$ cat src/rtl/ps2_barcode_rx.sv
`default_nettype none
// ============================================================================
// Module      : ps2_barcode_rx
// Description : PS/2 keyboard-wedge receiver for the barcode scanner. Decodes
//               digit and Enter make codes and assembles a 13-digit ASCII
//               ticket code into ps2_register. ps2_key1 is a level that stays
//               high while a complete code is held, until scan_clr or rst.
//               Optional feature macro: PS2_KEYPAD_EN (numeric keypad digits
//               and keypad Enter E0 5A are also accepted).
// Revision    : 1.0 - initial release
// ============================================================================
module ps2_barcode_rx #(
    parameter int TIMEOUT_CYC = 50000
) (
    input  logic         clk,
    input  logic         rst,
    input  logic         ps2_clk,
    input  logic         ps2_data,
    input  logic         scan_clr,
    output logic [103:0] ps2_register,
    output logic         ps2_key1,
    output logic [3:0]   digit_cnt,
    output logic         frame_err,
    output logic         len_err
);

    localparam int                c_TO_W    = $clog2(TIMEOUT_CYC + 1);
    localparam logic [c_TO_W-1:0] c_TO_LAST = c_TO_W'(TIMEOUT_CYC - 1);

    localparam logic [7:0] c_CODE_BREAK = 8'hF0;
    localparam logic [7:0] c_CODE_EXT   = 8'hE0;
    localparam logic [7:0] c_CODE_ENTER = 8'h5A;
    localparam logic [3:0] c_FULL_CNT   = 4'd13;

    localparam logic [1:0] c_st_idle      = 2'd0;
    localparam logic [1:0] c_st_break     = 2'd1;
    localparam logic [1:0] c_st_ext       = 2'd2;
    localparam logic [1:0] c_st_ext_break = 2'd3;

    // synchronizers and falling-edge history
    logic r_clk_s1, r_clk_s2, r_clk_prev;
    logic r_dat_s1, r_dat_s2;
    logic w_fall;

    // frame receiver
    logic [3:0]        r_bit_cnt;
    logic [10:0]       r_shift;
    logic [c_TO_W-1:0] r_to_cnt;
    logic              r_frame_done;

    // byte check / decode
    logic [7:0] w_data;
    logic       w_frame_ok;
    logic       w_byte_vld;
    logic       w_byte_bad;
    logic       w_is_digit;
    logic [7:0] w_ascii;
    logic       w_enter_ext;
    logic       w_do_digit;
    logic       w_do_enter;

    // decoder state and registered outputs
    logic [1:0]   r_state;
    logic [103:0] r_reg;
    logic         r_key;
    logic [3:0]   r_cnt;
    logic         r_frame_err;
    logic         r_len_err;

    // Two-flop synchronizers on the asynchronous PS/2 pins, plus one extra
    // stage of clock history for falling-edge detection (idle level is 1).
    always_ff @(posedge clk) begin
        if (rst) begin
            r_clk_s1   <= 1'b1;
            r_clk_s2   <= 1'b1;
            r_clk_prev <= 1'b1;
            r_dat_s1   <= 1'b1;
            r_dat_s2   <= 1'b1;
        end else begin
            r_clk_s1   <= ps2_clk;
            r_clk_s2   <= r_clk_s1;
            r_clk_prev <= r_clk_s2;
            r_dat_s1   <= ps2_data;
            r_dat_s2   <= r_dat_s1;
        end
    end

    assign w_fall = r_clk_prev & ~r_clk_s2;

    // Shift in one bit per falling edge; flag a complete 11-bit frame and
    // drop a stalled partial frame once the idle timeout expires.
    always_ff @(posedge clk) begin
        if (rst) begin
            r_bit_cnt    <= 4'd0;
            r_shift      <= 11'd0;
            r_to_cnt     <= '0;
            r_frame_done <= 1'b0;
        end else begin
            r_frame_done <= 1'b0;
            if (w_fall) begin
                // LSB-first frame: after 11 shifts start sits in [0], stop in [10]
                r_shift  <= {r_dat_s2, r_shift[10:1]};
                r_to_cnt <= '0;
                if (r_bit_cnt == 4'd10) begin
                    r_bit_cnt    <= 4'd0;
                    r_frame_done <= 1'b1;
                end else begin
                    r_bit_cnt <= r_bit_cnt + 4'd1;
                end
            end else if (r_bit_cnt != 4'd0) begin
                if (r_to_cnt == c_TO_LAST) begin
                    r_bit_cnt <= 4'd0;
                    r_to_cnt  <= '0;
                end else begin
                    r_to_cnt <= r_to_cnt + c_TO_W'(1);
                end
            end else begin
                r_to_cnt <= '0;
            end
        end
    end

    // Frame is good when start=0, odd parity over data+parity, stop=1.
    assign w_data     = r_shift[8:1];
    assign w_frame_ok = ~r_shift[0] & (^r_shift[9:1]) & r_shift[10];
    assign w_byte_vld = r_frame_done & w_frame_ok;
    assign w_byte_bad = r_frame_done & ~w_frame_ok;

    // Map make codes to ASCII digits.
    always_comb begin
        w_is_digit = 1'b1;
        w_ascii    = 8'h00;
        case (w_data)
            8'h45: w_ascii = 8'h30;
            8'h16: w_ascii = 8'h31;
            8'h1E: w_ascii = 8'h32;
            8'h26: w_ascii = 8'h33;
            8'h25: w_ascii = 8'h34;
            8'h2E: w_ascii = 8'h35;
            8'h36: w_ascii = 8'h36;
            8'h3D: w_ascii = 8'h37;
            8'h3E: w_ascii = 8'h38;
            8'h46: w_ascii = 8'h39;
`ifdef PS2_KEYPAD_EN
            8'h70: w_ascii = 8'h30;
            8'h69: w_ascii = 8'h31;
            8'h72: w_ascii = 8'h32;
            8'h7A: w_ascii = 8'h33;
            8'h6B: w_ascii = 8'h34;
            8'h73: w_ascii = 8'h35;
            8'h74: w_ascii = 8'h36;
            8'h6C: w_ascii = 8'h37;
            8'h75: w_ascii = 8'h38;
            8'h7D: w_ascii = 8'h39;
`endif
            default: w_is_digit = 1'b0;
        endcase
    end

`ifdef PS2_KEYPAD_EN
    // keypad Enter arrives as E0 5A
    assign w_enter_ext = (r_state == c_st_ext);
`else
    assign w_enter_ext = 1'b0;
`endif

    assign w_do_digit = w_byte_vld & (r_state == c_st_idle) & w_is_digit;
    assign w_do_enter = w_byte_vld & (w_data == c_CODE_ENTER) &
                        ((r_state == c_st_idle) | w_enter_ext);

    // Prefix-tracking decoder plus the code register, key level and error
    // pulses; scan_clr beats a same-cycle digit/Enter update.
    always_ff @(posedge clk) begin
        if (rst) begin
            r_state     <= c_st_idle;
            r_reg       <= 104'd0;
            r_key       <= 1'b0;
            r_cnt       <= 4'd0;
            r_frame_err <= 1'b0;
            r_len_err   <= 1'b0;
        end else begin
            r_frame_err <= w_byte_bad;
            r_len_err   <= 1'b0;

            if (w_byte_vld) begin
                case (r_state)
                    c_st_idle: begin
                        if (w_data == c_CODE_BREAK)
                            r_state <= c_st_break;
                        else if (w_data == c_CODE_EXT)
                            r_state <= c_st_ext;
                    end
                    c_st_ext: begin
                        if (w_data == c_CODE_BREAK)
                            r_state <= c_st_ext_break;
                        else
                            r_state <= c_st_idle;
                    end
                    default: r_state <= c_st_idle;
                endcase
            end

            if (scan_clr) begin
                r_key <= 1'b0;
                r_reg <= 104'd0;
                r_cnt <= 4'd0;
            end else if (!r_key) begin
                if (w_do_digit) begin
                    r_reg <= {r_reg[95:0], w_ascii};
                    if (r_cnt != c_FULL_CNT)
                        r_cnt <= r_cnt + 4'd1;
                end else if (w_do_enter) begin
                    if (r_cnt == c_FULL_CNT) begin
                        r_key <= 1'b1;
                    end else begin
                        r_len_err <= 1'b1;
                        r_reg     <= 104'd0;
                        r_cnt     <= 4'd0;
                    end
                end
            end
        end
    end

    assign ps2_register = r_reg;
    assign ps2_key1     = r_key;
    assign digit_cnt    = r_cnt;
    assign frame_err    = r_frame_err;
    assign len_err      = r_len_err;

endmodule
`default_nettype wire

$ cat config.mk
export PLATFORM = ihp-sg13g2
export DESIGN_NAME = ps2_barcode_rx
export DESIGN_NICKNAME = d
export VERILOG_FILES = /design/src/rtl/ps2_barcode_rx.sv
export SDC_FILE = /design/constraint.sdc
export NUM_CORES = 1
export LEC_CHECK = 0
export BUFFER_PORTS_ARGS = -buffer_cell sg13g2_buf_2
export CAP_MARGIN = 10
export CORE_ASPECT_RATIO = 0.7
export CORE_MARGIN = 17
export CORE_UTILIZATION = 40
export CTS_CLUSTER_SIZE = 7
export DETAILED_ROUTE_END_ITERATION = 12
export HOLD_SLACK_MARGIN = 0.05
export SLEW_MARGIN = 5
export SYNTH_ARGS = -nofsm -noshare
export SYNTH_HDL_FRONTEND = slang
export SYNTH_SLANG_ARGS = --single-unit
$ cat constraint.sdc
create_clock -name clk -period 2.9 [get_ports clk]
set_clock_uncertainty 0.2 [all_clocks]
set_input_delay 0.29 -clock clk [delete_from_list [all_inputs] [get_ports clk]]
set_output_delay 0.29 -clock clk [all_outputs]
set_load 0.1 [all_outputs]
**Word-level counts from Yosys, hierarchy flattened**

Index checks and enable logic that the tools add are counted.

- Output and inout port bits: 111
- Input port bits: 5
- Word-level logic and storage cells: 93
- Register bits after elaboration: 150

- Multiplexer cells: 23
- Add/subtract/negate cells: 3
- Bitwise gates (word level): 16
- Reduce and logical (&&, ||, !) cells: 15
- Equal/unequal tests: 21

Operators with widths:

| kind | number |
|---|---|
| 2-to-1 mux 104 bit | 3 |
| case mux 6 bit (10 select lines) | 1 |
| == test 8 x 6 -> 1 bit (second input constant) | 6 |
| 2-to-1 mux 4 bit | 8 |
| == test 8 x 7 -> 1 bit (second input constant) | 3 |
| adder 16 x 1 -> 16 bit (second input constant) | 1 |
| == test 16 bit (second input constant) | 1 |
| == test 8 x 5 -> 1 bit (second input constant) | 2 |
| == test 8 bit (second input constant) | 2 |
| OR reduction 10 bit | 1 |
| bitwise AND 1 bit | 9 |
| parity 9 bit | 1 |
| adder 4 x 1 -> 4 bit (second input constant) | 2 |
| == test 4 bit (second input constant) | 2 |
| 2-to-1 mux 1 bit | 7 |
| inverter 1 bit | 7 |
| 2-to-1 mux 2 bit | 3 |
| nonzero test 2 bit | 3 |
| OR reduction 5 bit | 1 |
| != test 4 bit (second input constant) | 1 |
| case mux 2 bit (2 select lines) | 1 |
| AND reduction 2 bit | 2 |
| AND reduction 4 bit | 1 |
| nonzero test 4 bit | 1 |
| other kinds (8) | 9 |

**Longest topological paths before layout**

Gate-level depths: netlist of run 1.

- Depth in word-level cells: 9
- Gate-level depth with buffers: 12
- Mapped depth without buffers: 7

**Worst setup path before layout of run 1**

No wires, ideal clock.

- Path type: register -> register
- Start: register r_shift[6]
- End: register r_reg[77] (netlist: ps2_register[77])
- Period minus slack after synthesis: 1701 ps
- Slack: 1199 ps
- Required time: 2571 ps
- Arrival time: 1372 ps
- Cell stages (with the launch flop): 12
- Setup time: 129 ps
- Path buffers: 4
- Path through: dfrbpq_1 > buf_8 > xnor2_1 > xnor2_1 > xnor2_1 > mux2_2 > and2_1 > buf_8 > nand2b_2 > buf_8 > buf_16 > o21ai_1

- Cells in the longest elaborated chain, start to end: 8
- Elaborated cells between the ends (all ways): 25
- Classes of those cells: 12 x eq/ne; 2 x mux; 7 x bitwise; 4 x reduce/logical

RTL lines:

| what | line | RTL |
|---|---|---|
| from (decl) | 47 | `logic [10:0] r_shift;` |
| from (signal assigned) | 102 | `r_shift <= {r_dat_s2, r_shift[10:1]};` |
| parity 9 bit | 125 | `assign w_frame_ok = ~r_shift[0] & (^r_shift[9:1]) & r_shift[10];` |
| bitwise AND 1 bit (2 in series) | 125 |  |
| bitwise AND 1 bit | 126 | `assign w_byte_vld = r_frame_done & w_frame_ok;` |
| bitwise AND 1 bit, on equally long branches (2 in series) | 167, 168 |  |
| != test 2 bit (no line) or nonzero test 2 bit (tied branches) | n/a |  |
| AND reduction 3 bit (no line) | n/a |  |
| to (signal assigned) | 209 | `r_reg <= {r_reg[95:0], w_ascii};` |
| to (decl) | 64 | `logic [103:0] r_reg;` |

Parallel ways exist; a longest one is shown, timed or not.
A chain may end at the register's enable or synchronous reset.

**Worst setup path in the final report of run 1**

- Start: register r_shift[5]
- End: register r_reg[72] (netlist: ps2_register[72])

The elaborated chain is that of the path after synthesis.

==> results of run 1 <==
## state kept, by name (all words and copies together) (netlist names), 2 cells and up
| signal | cells |
|---|---|
| r_shift | 11 |
| ps2_register | 65 |
| digit_cnt | 4 |
| r_to_cnt | 16 |
| r_bit_cnt | 4 |
| r_state | 2 |
## cell type report
class,count,area (um^2),area share (%)
clock buffers,17,749,6.23
clock inverters,1,5.44,0.0452
inverters,10,54.4,0.452
multi-input cells,381,3550,29.5
flip-flops and latches,111,5440,45.2
tie cells,137,994,8.26
repair buffers,141,1240,10.3
## worst max-delay path by stage
stage                                        from                            end  depth (start not counted)
final                     r_shift[5]$_SDFFE_PP0P_  ps2_register[72]$_SDFFE_PP0P_                         11
after global routing      r_shift[5]$_SDFFE_PP0P_  ps2_register[72]$_SDFFE_PP0P_                         11
after CTS                 r_shift[5]$_SDFFE_PP0P_  ps2_register[72]$_SDFFE_PP0P_                         11
after detailed placement  r_shift[5]$_SDFFE_PP0P_  ps2_register[72]$_SDFFE_PP0P_                         11
after global placement    r_shift[5]$_SDFFE_PP0P_  ps2_register[72]$_SDFFE_PP0P_                         11
after floorplan           r_shift[6]$_SDFFE_PP0P_  ps2_register[77]$_SDFFE_PP0P_                         11
## synth_stat cells, drive strengths merged
| master | instances | area share [%] |
|---|---|---|
| nor4 | 7 | 0.76 |
| tielo | 1 | 0.073 |
| nor2b | 11 | 1.0 |
| or3 | 2 | 0.25 |
| nor2 | 59 | 4.3 |
| xnor2 | 17 | 2.5 |
| or2 | 10 | 0.91 |
| o21ai | 42 | 3.8 |
| nand2 | 72 | 5.2 |
| or4 | 2 | 0.29 |
| buf | 87 | 9.4 |
| mux2 | 6 | 1.1 |
| dfrbpq | 111 | 54 |
| a22oi | 38 | 4.1 |
| inv | 10 | 0.54 |
| nor3 | 7 | 0.64 |
| xor2 | 7 | 1.0 |
| nand2b | 12 | 1.1 |
| nand3 | 41 | 3.7 |
| a21oi | 22 | 2.0 |
| and4 | 1 | 0.15 |
| a21o | 1 | 0.13 |
| nand3b | 4 | 0.51 |
| and2 | 12 | 1.1 |
| nand4 | 5 | 0.54 |
| and3 | 3 | 0.38 |
| tiehi | 1 | 0.073 |
## stage by stage
stage / std cells / hold slack, ns / instance area (um^2) / setup WS, ns / util, %
final: 798 / 0.0769 / 12000 / 0.552 / 49.6
after global placement: 774 / 0.0678 / 11200 / 0.719 / 46.1
after floorplan: 726 / 0.0542 / 11000 / 1.20 / -
after detailed placement: 774 / 0.0688 / 11200 / 0.626 / 46.1
after CTS: 798 / 0.0771 / 12000 / 0.555 / 49.6
after global routing: 798 / 0.0891 / 12000 / 0.339 / 49.6
## power breakdown
group	internal (mW)	switching, mW
combinational	0.0143	0.108
clock	0.826	0.423
sequential	2.07	0.00180
total	2.91	0.532
## cell families after synthesis
logic type	synth area share (%)
flops	54.4
mux	1.11
simple gates	20.9
compound gates	10.1
other cells	0.145
xor+xnor	3.49
buf+inv	9.91
## layout by cell type, fill, tap and decap left out, types with 7 or more instances in the layout
master,count
dfrbpq_1,111
tiehi,111
buf_2,90
nand2_1,72
nor2_1,59
buf_1,45
o21ai_1,42
nand3_1,41
a22oi_1,38
tielo,26
a21oi_1,22
xnor2_1,17
buf_16,16
and2_1,12
nor2b_1,11
nand2b_1,11
inv_1,11
or2_1,10
nor4_1,7
nor3_1,7
xor2_1,7
## repair_timing
action                     in CTS  in global routing
hold buffers                    6                  0
setup endpoints to repair       0                  0
hold endpoints to repair        6                  0
## routing by layer
metal	up-vias	part of all wire, %	track usage (%)
Metal5	-	0	0
Metal4	0	2.2	0.0925
Metal3	77	45	11.0
Metal2	1858	53	16.0
Metal1	2312	-	-
## worst register-to-register path, stage delays in order, from the launching register on
cell and delay [ns]:
dfrbpq_1 0.23, buf_1 0.19, xnor2_1 0.19, xnor2_1 0.22, mux2_2 0.18, and2_1 0.14, buf_1 0.14, buf_1 0.15
buf_1 0.20, buf_1 0.21, nand3_1 0.12, o21ai_1 0.05
==> results.toml, run 1 <==
[status]
status = "finished with violations"
violations = "fanout limit"

[grt]
overflow = 0
grt_pass1_wl_um = 29200
grt_max_degree = 17
grt_use_total_pct = 6.67
antenna_found_initial = 0
grt_pass1_vias = 4429

[sta]
max_clock_freq_mhz = 426
post-route-period-util_pct = 81.0
min_period_ns = 2.35
slew_headroom_pct = 87.7
finalSetupViolations = 0
rsz0062_at_grt = "false"
slew_violations = 0
drv_fanout = 1
worst_slew_pin_slew_ns = 0.308
setup_tns_ns = 0
final_hold_viol_count = 0

[setup_path]
critPathMaxFanout = 8
crit_top_cell = "buf_1"
required_ns = 2.86
cp-start-kind = "register"
rr_startpoint = "r_shift[5]$_SDFFE_PP0P_"
path_buf_inv = 5
endpoint_kind = "register"
cp_slowest_cell = "dfrbpq_1"
crit_family = "buffers and inverters"
r2r_cells = 11
rr_endpoint = "ps2_register[72]$_SDFFE_PP0P_"
worstPathArrival_ns = 2.31
r2r_slack_ns = 0.55
critPathKind = "register to register"
cp_cell_sequence = "buf_1 > xnor2_1 > xnor2_1 > mux2_2 > and2_1 > buf_1 > buf_1 > buf_1 > buf_1 > nand3_1 > o21ai_1"
max_stage_delay_ns = 0.23

[clock_tree]
cts_buffers = 17
clock_sinks = 111
clkLatencyLatePin_ns = 0.29
ctsResizeCount = 0
postCtsSetupBuffers = 0
root_buffer = "buf_8"
tritoncts = "built"
htreeDepth = 4
path_clk_slew_ns = 0.03
cts_buffer_depth = 2

[logic_synthesis]
ys_types = 33
syn-cell-area_um2 = 10000
syn_area_per_cell_um2 = 16.9
syn-instance-count = 591
ys_seq_elements = 111
ys_warn_count = 1
ys_seq_area_share_pct = 54.4

[worst_hold_path]
hold_class = "register to register"
min_to = "frame_err$_SDFF_PP0_"
min_from = "r_frame_done$_SDFF_PP0_"
min_path_cells = 2

[cells_and_area]
final_layout_size_suffix_gt1_share_pct = 13.7
fin_nets = 804
fill_cells = 1386
area_growth_pct = 20.4
num_antenna_cells = 0

[detailed_routing]
wl_metal4_um = 397
dr.pass1.iters = 4
vias = 4247
drtAntennaViolNets = 0
drc = 0
routedWlPerCell_um = 22.9
wl_um = 18300
drt_iter0_markers = 181
viasPerCell = 5.32
metal2Wirelength_um = 9630
wl_metal3_um = 8230

[power]
power_mw = 3.44
peakVddDrop_mv = 6.26
p_per_area_nw_per_um2 = 286
p_leak_nw = 825

[floorplanning]
fp-row-count = 34
die_h_um = 166
fp.dieW_um = 223
ios = 116
initial_core_util_pct = 41.2
core_area_um2 = 24200
tap-cell-count = 0
die_area_um2 = 37100

[placement]
portBuffers = 89
dp_hpwl_um = 14600
place.gp.congestion = 0.489

[flow_run]
max-cap-violations = 0
Power figures use the tool's default switching activity.
==> inputs of run 2 (changes only) <==
==> constraint.sdc (replaced) <==
create_clock -name clk -period 2.05 [get_ports clk]
set_clock_uncertainty 0.2 [all_clocks]
set_input_delay 0.205 -clock clk [delete_from_list [all_inputs] [get_ports clk]]
set_output_delay 0.205 -clock clk [all_outputs]
set_load 0.1 [all_outputs]
==> run 2 against run 1 <==
The run still ends with fanout limit unresolved. Wire length up 1.8%. Critical endpoint is now ps2_register[56]$_SDFFE_PP0P_. Largest power group unchanged. Worst setup slack got worse by 0.41 ns. Via count grew 1.8%. Clock-buffer cell count is the same. Critical path depth decreased by 3. Cell area up 1.3%. Critical path type unchanged. Die area unchanged. Sequential cell count is the same. Highest routed layer unchanged. First-iteration DRC count grew 38%. Sequential power rose by 42%. Total power increased by 42%. Maximum frequency is 23% higher.
==> results.toml, run 2 (same netlist as run 1, synthesis figures left out) <==
[worst_hold_path]
min_to = "r_clk_s2$_SDFF_PP1_"
min_from = "r_clk_s1$_SDFF_PP1_"
hold_class = "register to register"
min_path_cells = 1

[clock_tree]
clkLatencyLatePin_ns = 0.30
path_clk_slew_ns = 0.03
htreeDepth = 4
root_buffer = "buf_8"
cts_buffers = 17
tritoncts = "built"
cts_buffer_depth = 2
clock_sinks = 111

[detailed_routing]
wl_um = 18600
dr.pass1.iters = 4
metal2Wirelength_um = 9940
wl_metal4_um = 411
vias = 4323
drc = 0
wl_metal3_um = 8240
drtAntennaViolNets = 0
drt_iter0_markers = 250
routedWlPerCell_um = 22.9
viasPerCell = 5.32

[floorplanning]
die_h_um = 166
initial_core_util_pct = 41.2
core_area_um2 = 24200
ios = 116
tap-cell-count = 0
fp.dieW_um = 223
die_area_um2 = 37100
fp-row-count = 34

[setup_path]
r2r_cells = 8
cp-start-kind = "register"
crit_family = "XOR/XNOR gates"
critPathKind = "register to register"
endpoint_kind = "register"
cp_cell_sequence = "xnor2_1 > xnor2_1 > xnor2_1 > mux2_2 > and2_1 > nand2b_2 > buf_2 > o21ai_1"
r2r_slack_ns = 0.14
max_stage_delay_ns = 0.25
worstPathArrival_ns = 1.87
required_ns = 2.01
cp_slowest_cell = "dfrbpq_1"
rr_startpoint = "r_shift[8]$_SDFFE_PP0P_"
critPathMaxFanout = 8
rr_endpoint = "ps2_register[56]$_SDFFE_PP0P_"
path_buf_inv = 1
crit_top_cell = "xnor2_1"

[grt]
grt_pass1_wl_um = 29500
grt_use_total_pct = 6.75
grt_max_degree = 17
overflow = 0
grt_pass1_vias = 4489
antenna_found_initial = 0

[sta]
final_hold_viol_count = 0
max_clock_freq_mhz = 523
setup_slack_ns = 0.138
post-route-period-util_pct = 93.3
min_period_ns = 1.91
slew_headroom_pct = 84.3
drv_fanout = 1
finalSetupViolations = 0
worst_slew_pin_slew_ns = 0.393
setup_tns_ns = 0
slew_violations = 0

[power]
p_leak_nw = 813
power_mw = 4.88
p_per_area_nw_per_um2 = 400
peakVddDrop_mv = 6.40

[placement]
dp.cells = 786
dp_hpwl_um = 14800
place.gp.congestion = 0.492
portBuffers = 89
place_ws_ns = 0.107

[cells_and_area]
fin_nets = 818
final_cell_mix = "111 x dfrbpq_1, 111 x tiehi, 96 x buf_2"
register_area_um2 = 5440
instances_no_fill = 812
largest_reg_flops = 65
fill_cells = 1401
final_layout_size_suffix_gt1_share_pct = 14.5
multiInputGateArea_um2 = 3550
num_antenna_cells = 0
area_growth_pct = 21.9

[status]
status = "finished with violations"
violations = "fanout limit"

[flow_run]
max-cap-violations = 0
==> run 2: cell count changes in the layout (fill, tap and decap cells not counted) <==
cell	change
buf_2	+6
buf_1	+5
buf_8	+2
buf_4	+1
==> run 2: worst max-delay path by stage <==
stage	start	end	slack [ns]	cells past startpoint
after floorplan	r_shift[6]$_SDFFE_PP0P_	ps2_register[77]$_SDFFE_PP0P_	0.35	11
after detailed placement	r_shift[7]$_SDFFE_PP0P_	ps2_register[72]$_SDFFE_PP0P_	0.11	8
final	r_shift[8]$_SDFFE_PP0P_	ps2_register[56]$_SDFFE_PP0P_	0.14	8
after global placement	r_shift[7]$_SDFFE_PP0P_	ps2_register[51]$_SDFFE_PP0P_	0.16	10
after global routing	r_shift[2]$_SDFFE_PP0P_	ps2_register[72]$_SDFFE_PP0P_	-0.004	9
after CTS	r_shift[8]$_SDFFE_PP0P_	ps2_register[56]$_SDFFE_PP0P_	0.09	8
==> run 2: layout make-up <==
cell class,instances,share of cell area [%]
clock inverter,1,0.0447
multi-input combinational,381,29.2
timing repair buffer,155,11.4
tie,137,8.16
inverter,10,0.447
clock buffer,17,6.15
sequential,111,44.6
==> run 2: timing repair <==
| action | in CTS | in global routing |
|---|---|---|
| endpoints found under the hold margin | 12 | 0 |
| setup endpoints to repair | 0 | 37 |
| setup buffers | 0 | 2 |
| gates resized for setup | 0 | 6 |
| hold buffers | 6 | 0 |
==> run 2: metal layers <==
layer | global-route usage [%] | vias up | share of wire (%)
Metal1 | - | 2343 | -
Metal2 | 16.6 | 1896 | 53
Metal3 | 10.9 | 84 | 44
Metal4 | 0.0231 | 0 | 2.2
Metal5 | 0 | - | 0
==> run 2: power by group <==
part | internal (mW) | total [mW] | switching (mW)
registers | 2.93 | 2.93 | 0.00260
clock network | 1.17 | 1.77 | 0.600
logic | 0.0245 | 0.178 | 0.154
==> run 2: worst reg2reg max path: cells and delay by family (launching register included) <==
| family | cells | stage delay [ns] |
|---|---|---|
| AOI/OAI and AO/OA | 1 | 0.12 |
| DFF | 1 | 0.25 |
| buffers and inverters | 1 | 0.17 |
| and+or+nand+nor | 2 | 0.37 |
| xor gates and xnor gates | 3 | 0.44 |
| muxes | 1 | 0.24 |
==> run 2: through the flow <==
stage	util, %	hold slack, ns	area, um^2
5_1_grt	50.3	0.0824	12200
3_3_place_gp	46.6	0.0653	11300
4_1_cts	50.2	0.0768	12200
3_5_place_dp	46.6	0.0726	11300
2_1_floorplan	-	0.0542	11000
6_report	50.3	0.0802	12200
==> inputs of run 3 (changes only) <==
--- a/config.mk
+++ b/config.mk
@@ -9,10 +9,11 @@
 export CAP_MARGIN = 10
 export CORE_ASPECT_RATIO = 0.7
 export CORE_MARGIN = 17
-export CORE_UTILIZATION = 40
+export CORE_UTILIZATION = 50
 export CTS_CLUSTER_SIZE = 7
 export DETAILED_ROUTE_END_ITERATION = 12
 export HOLD_SLACK_MARGIN = 0.05
+export PLACE_DENSITY_LB_ADDON = 0.3
 export SLEW_MARGIN = 5
 export SYNTH_ARGS = -nofsm -noshare
 export SYNTH_HDL_FRONTEND = slang
==> constraint.sdc (replaced) <==
create_clock -name clk -period 2.05 [get_ports clk]
set_clock_uncertainty 0.2 [all_clocks]
set_input_delay 0.205 -clock clk [delete_from_list [all_inputs] [get_ports clk]]
set_output_delay 0.205 -clock clk [all_outputs]
set_load 0.01 [all_outputs]
==> run 3 against run 2 <==
The run still ends with fanout limit unresolved. Wire length decreased by 1.8%. Critical path depth increased by 2. Via count rose by 2.1%. Sequential cell count stayed put. Utilization increased by 14 points. Cell count unchanged. Die area is 17% lower. Total power is 2.1% lower. Maximum frequency up 1.2%. Register-to-register slack better by 0.02 ns. Global-route usage up 1.4 points. Largest power group unchanged.
==> results.toml, run 3 (same netlist as run 1, synthesis figures left out) <==
[sta]
slew_headroom_pct = 78.4
worst_slew_pin_slew_ns = 0.541
max_clock_freq_mhz = 529
final_hold_viol_count = 0
finalSetupViolations = 0
drv_fanout = 1
post-route-period-util_pct = 92.2
setup_tns_ns = 0
min_period_ns = 1.89
slew_violations = 0

[floorplanning]
tap-cell-count = 0
core_area_um2 = 19100
die_h_um = 152
fp.dieW_um = 203
initial_core_util_pct = 52.3
fp-row-count = 30
die_area_um2 = 30900
ios = 116

[cells_and_area]
final_util_pct = 63.8
fill_cells = 970
instances_no_fill = 812
final_layout_size_suffix_gt1_share_pct = 14.9
fin_nets = 818
num_antenna_cells = 0
largest_reg_flops = 65
final_cell_mix = "111 x dfrbpq_1, 111 x tiehi, 97 x buf_2"
area_growth_pct = 21.9

[clock_tree]
root_buffer = "buf_8"
clock_sinks = 111
clkLatencyLatePin_ns = 0.30
cts_buffers = 17
htreeDepth = 4
tritoncts = "built"
cts_buffer_depth = 2
path_clk_slew_ns = 0.03

[detailed_routing]
dr.pass1.iters = 4
wl_um = 18300
viasPerCell = 5.43
routedWlPerCell_um = 22.5
drtAntennaViolNets = 0
wl_metal4_um = 431
drt_iter0_markers = 277
vias = 4412
metal2Wirelength_um = 9560
drc = 0
wl_metal3_um = 8220

[worst_hold_path]
min_from = "r_frame_done$_SDFF_PP0_"
hold_class = "register to register"

[grt]
antenna_found_initial = 0
grt_pass1_vias = 4601
grt_max_degree = 17
grt_pass1_wl_um = 29800
overflow = 0
grt_use_total_pct = 8.13

[status]
violations = "fanout limit"
status = "finished with violations"

[placement]
portBuffers = 89
dp.cells = 787
dp_hpwl_um = 14300
place.gp.congestion = 0.545

[power]
p_per_area_nw_per_um2 = 392
p_leak_nw = 499
peakVddDrop_mv = 8.83
power_mw = 4.78

[setup_path]
critical_path.startpoint = "r_shift[2]$_SDFFE_PP0P_"
rr_startpoint = "r_shift[2]$_SDFFE_PP0P_"
required_ns = 2.02
critPathKind = "register to register"
critPathMaxFanout = 8
worstPathArrival_ns = 1.86
cp-start-kind = "register"
endpoint_kind = "register"

[flow_run]
max-cap-violations = 0
==> run 3: cell types whose count changed in the layout (fill, tap and decap cells not counted), sizes merged <==
cell	before	now
buf	166	168
dlygate4sd3	6	4
==> run 3: report_power, final <==
part | total, mW | internal (mW) | switching [mW]
sequential | 2.93 | 2.93 | 0.00270
combinational | 0.0979 | 0.0251 | 0.0727
clock | 1.75 | 1.17 | 0.578
total | 4.78 | 4.12 | 0.654
==> run 3: critical path, cell delays in order (launching register included) <==
cell,delay (ns)
dfrbpq_1,0.26
xnor2_1,0.14
xnor2_1,0.13
nor4_1,0.14
mux2_2,0.17
and2_1,0.11
buf_1,0.13
buf_2,0.15
buf_1,0.15
nand3_1,0.12
o21ai_1,0.06
==> run 3: what timing repair did <==
action,CTS,global route
resized for setup,0,4
setup buffers,0,3
endpoints found under the hold margin,7,0
hold buffers,4,0
setup endpoints to repair,0,26
==> run 3: metal layers <==
layer / up-vias / track usage [%] / part of all wire [%]
Metal1: 2344 / - / -
Metal2: 1977 / 20.0 / 52
Metal3: 89 / 13.2 / 45
Metal4: 2 / 0.0721 / 2.4
Metal5: - / 0 / 0.20
==> run 3: worst paths after layout <==
kind / to / slack [ns] / cells after the start
setup / recovery: ps2_register[37]$_SDFFE_PP0P_ / 0.16 / 10
hold / removal: frame_err$_SDFF_PP0_ / 0.07 / 2
setup reg to reg: ps2_register[37]$_SDFFE_PP0P_ / 0.16 / 10
hold reg to reg: frame_err$_SDFF_PP0_ / 0.07 / 2
==> run 3: per-stage QoR <==
stage | hold WS [ns] | worst slack, ns | area, um^2
2_1_floorplan | 0.0542 | 0.351 | 11000
3_3_place_gp | 0.0671 | 0.193 | 11300
3_5_place_dp | 0.0658 | 0.134 | 11300
4_1_cts | 0.0740 | 0.0810 | 12200
5_1_grt | 0.0815 | -0.00298 | 12200
6_report | 0.0707 | 0.161 | 12200
==> run 3: area by class of cell <==
| class | instances | area (um^2) | area share (%) |
|---|---|---|---|
| sequential | 111 | 5440 | 44.6 |
| multi-input combinational | 381 | 3560 | 29.2 |
| timing repair buffer | 155 | 1390 | 11.4 |
| tie | 137 | 994 | 8.16 |
| clock buffer | 17 | 749 | 6.15 |
| inverter | 10 | 54.4 | 0.447 |
| clock inverter | 1 | 5.44 | 0.0447 |
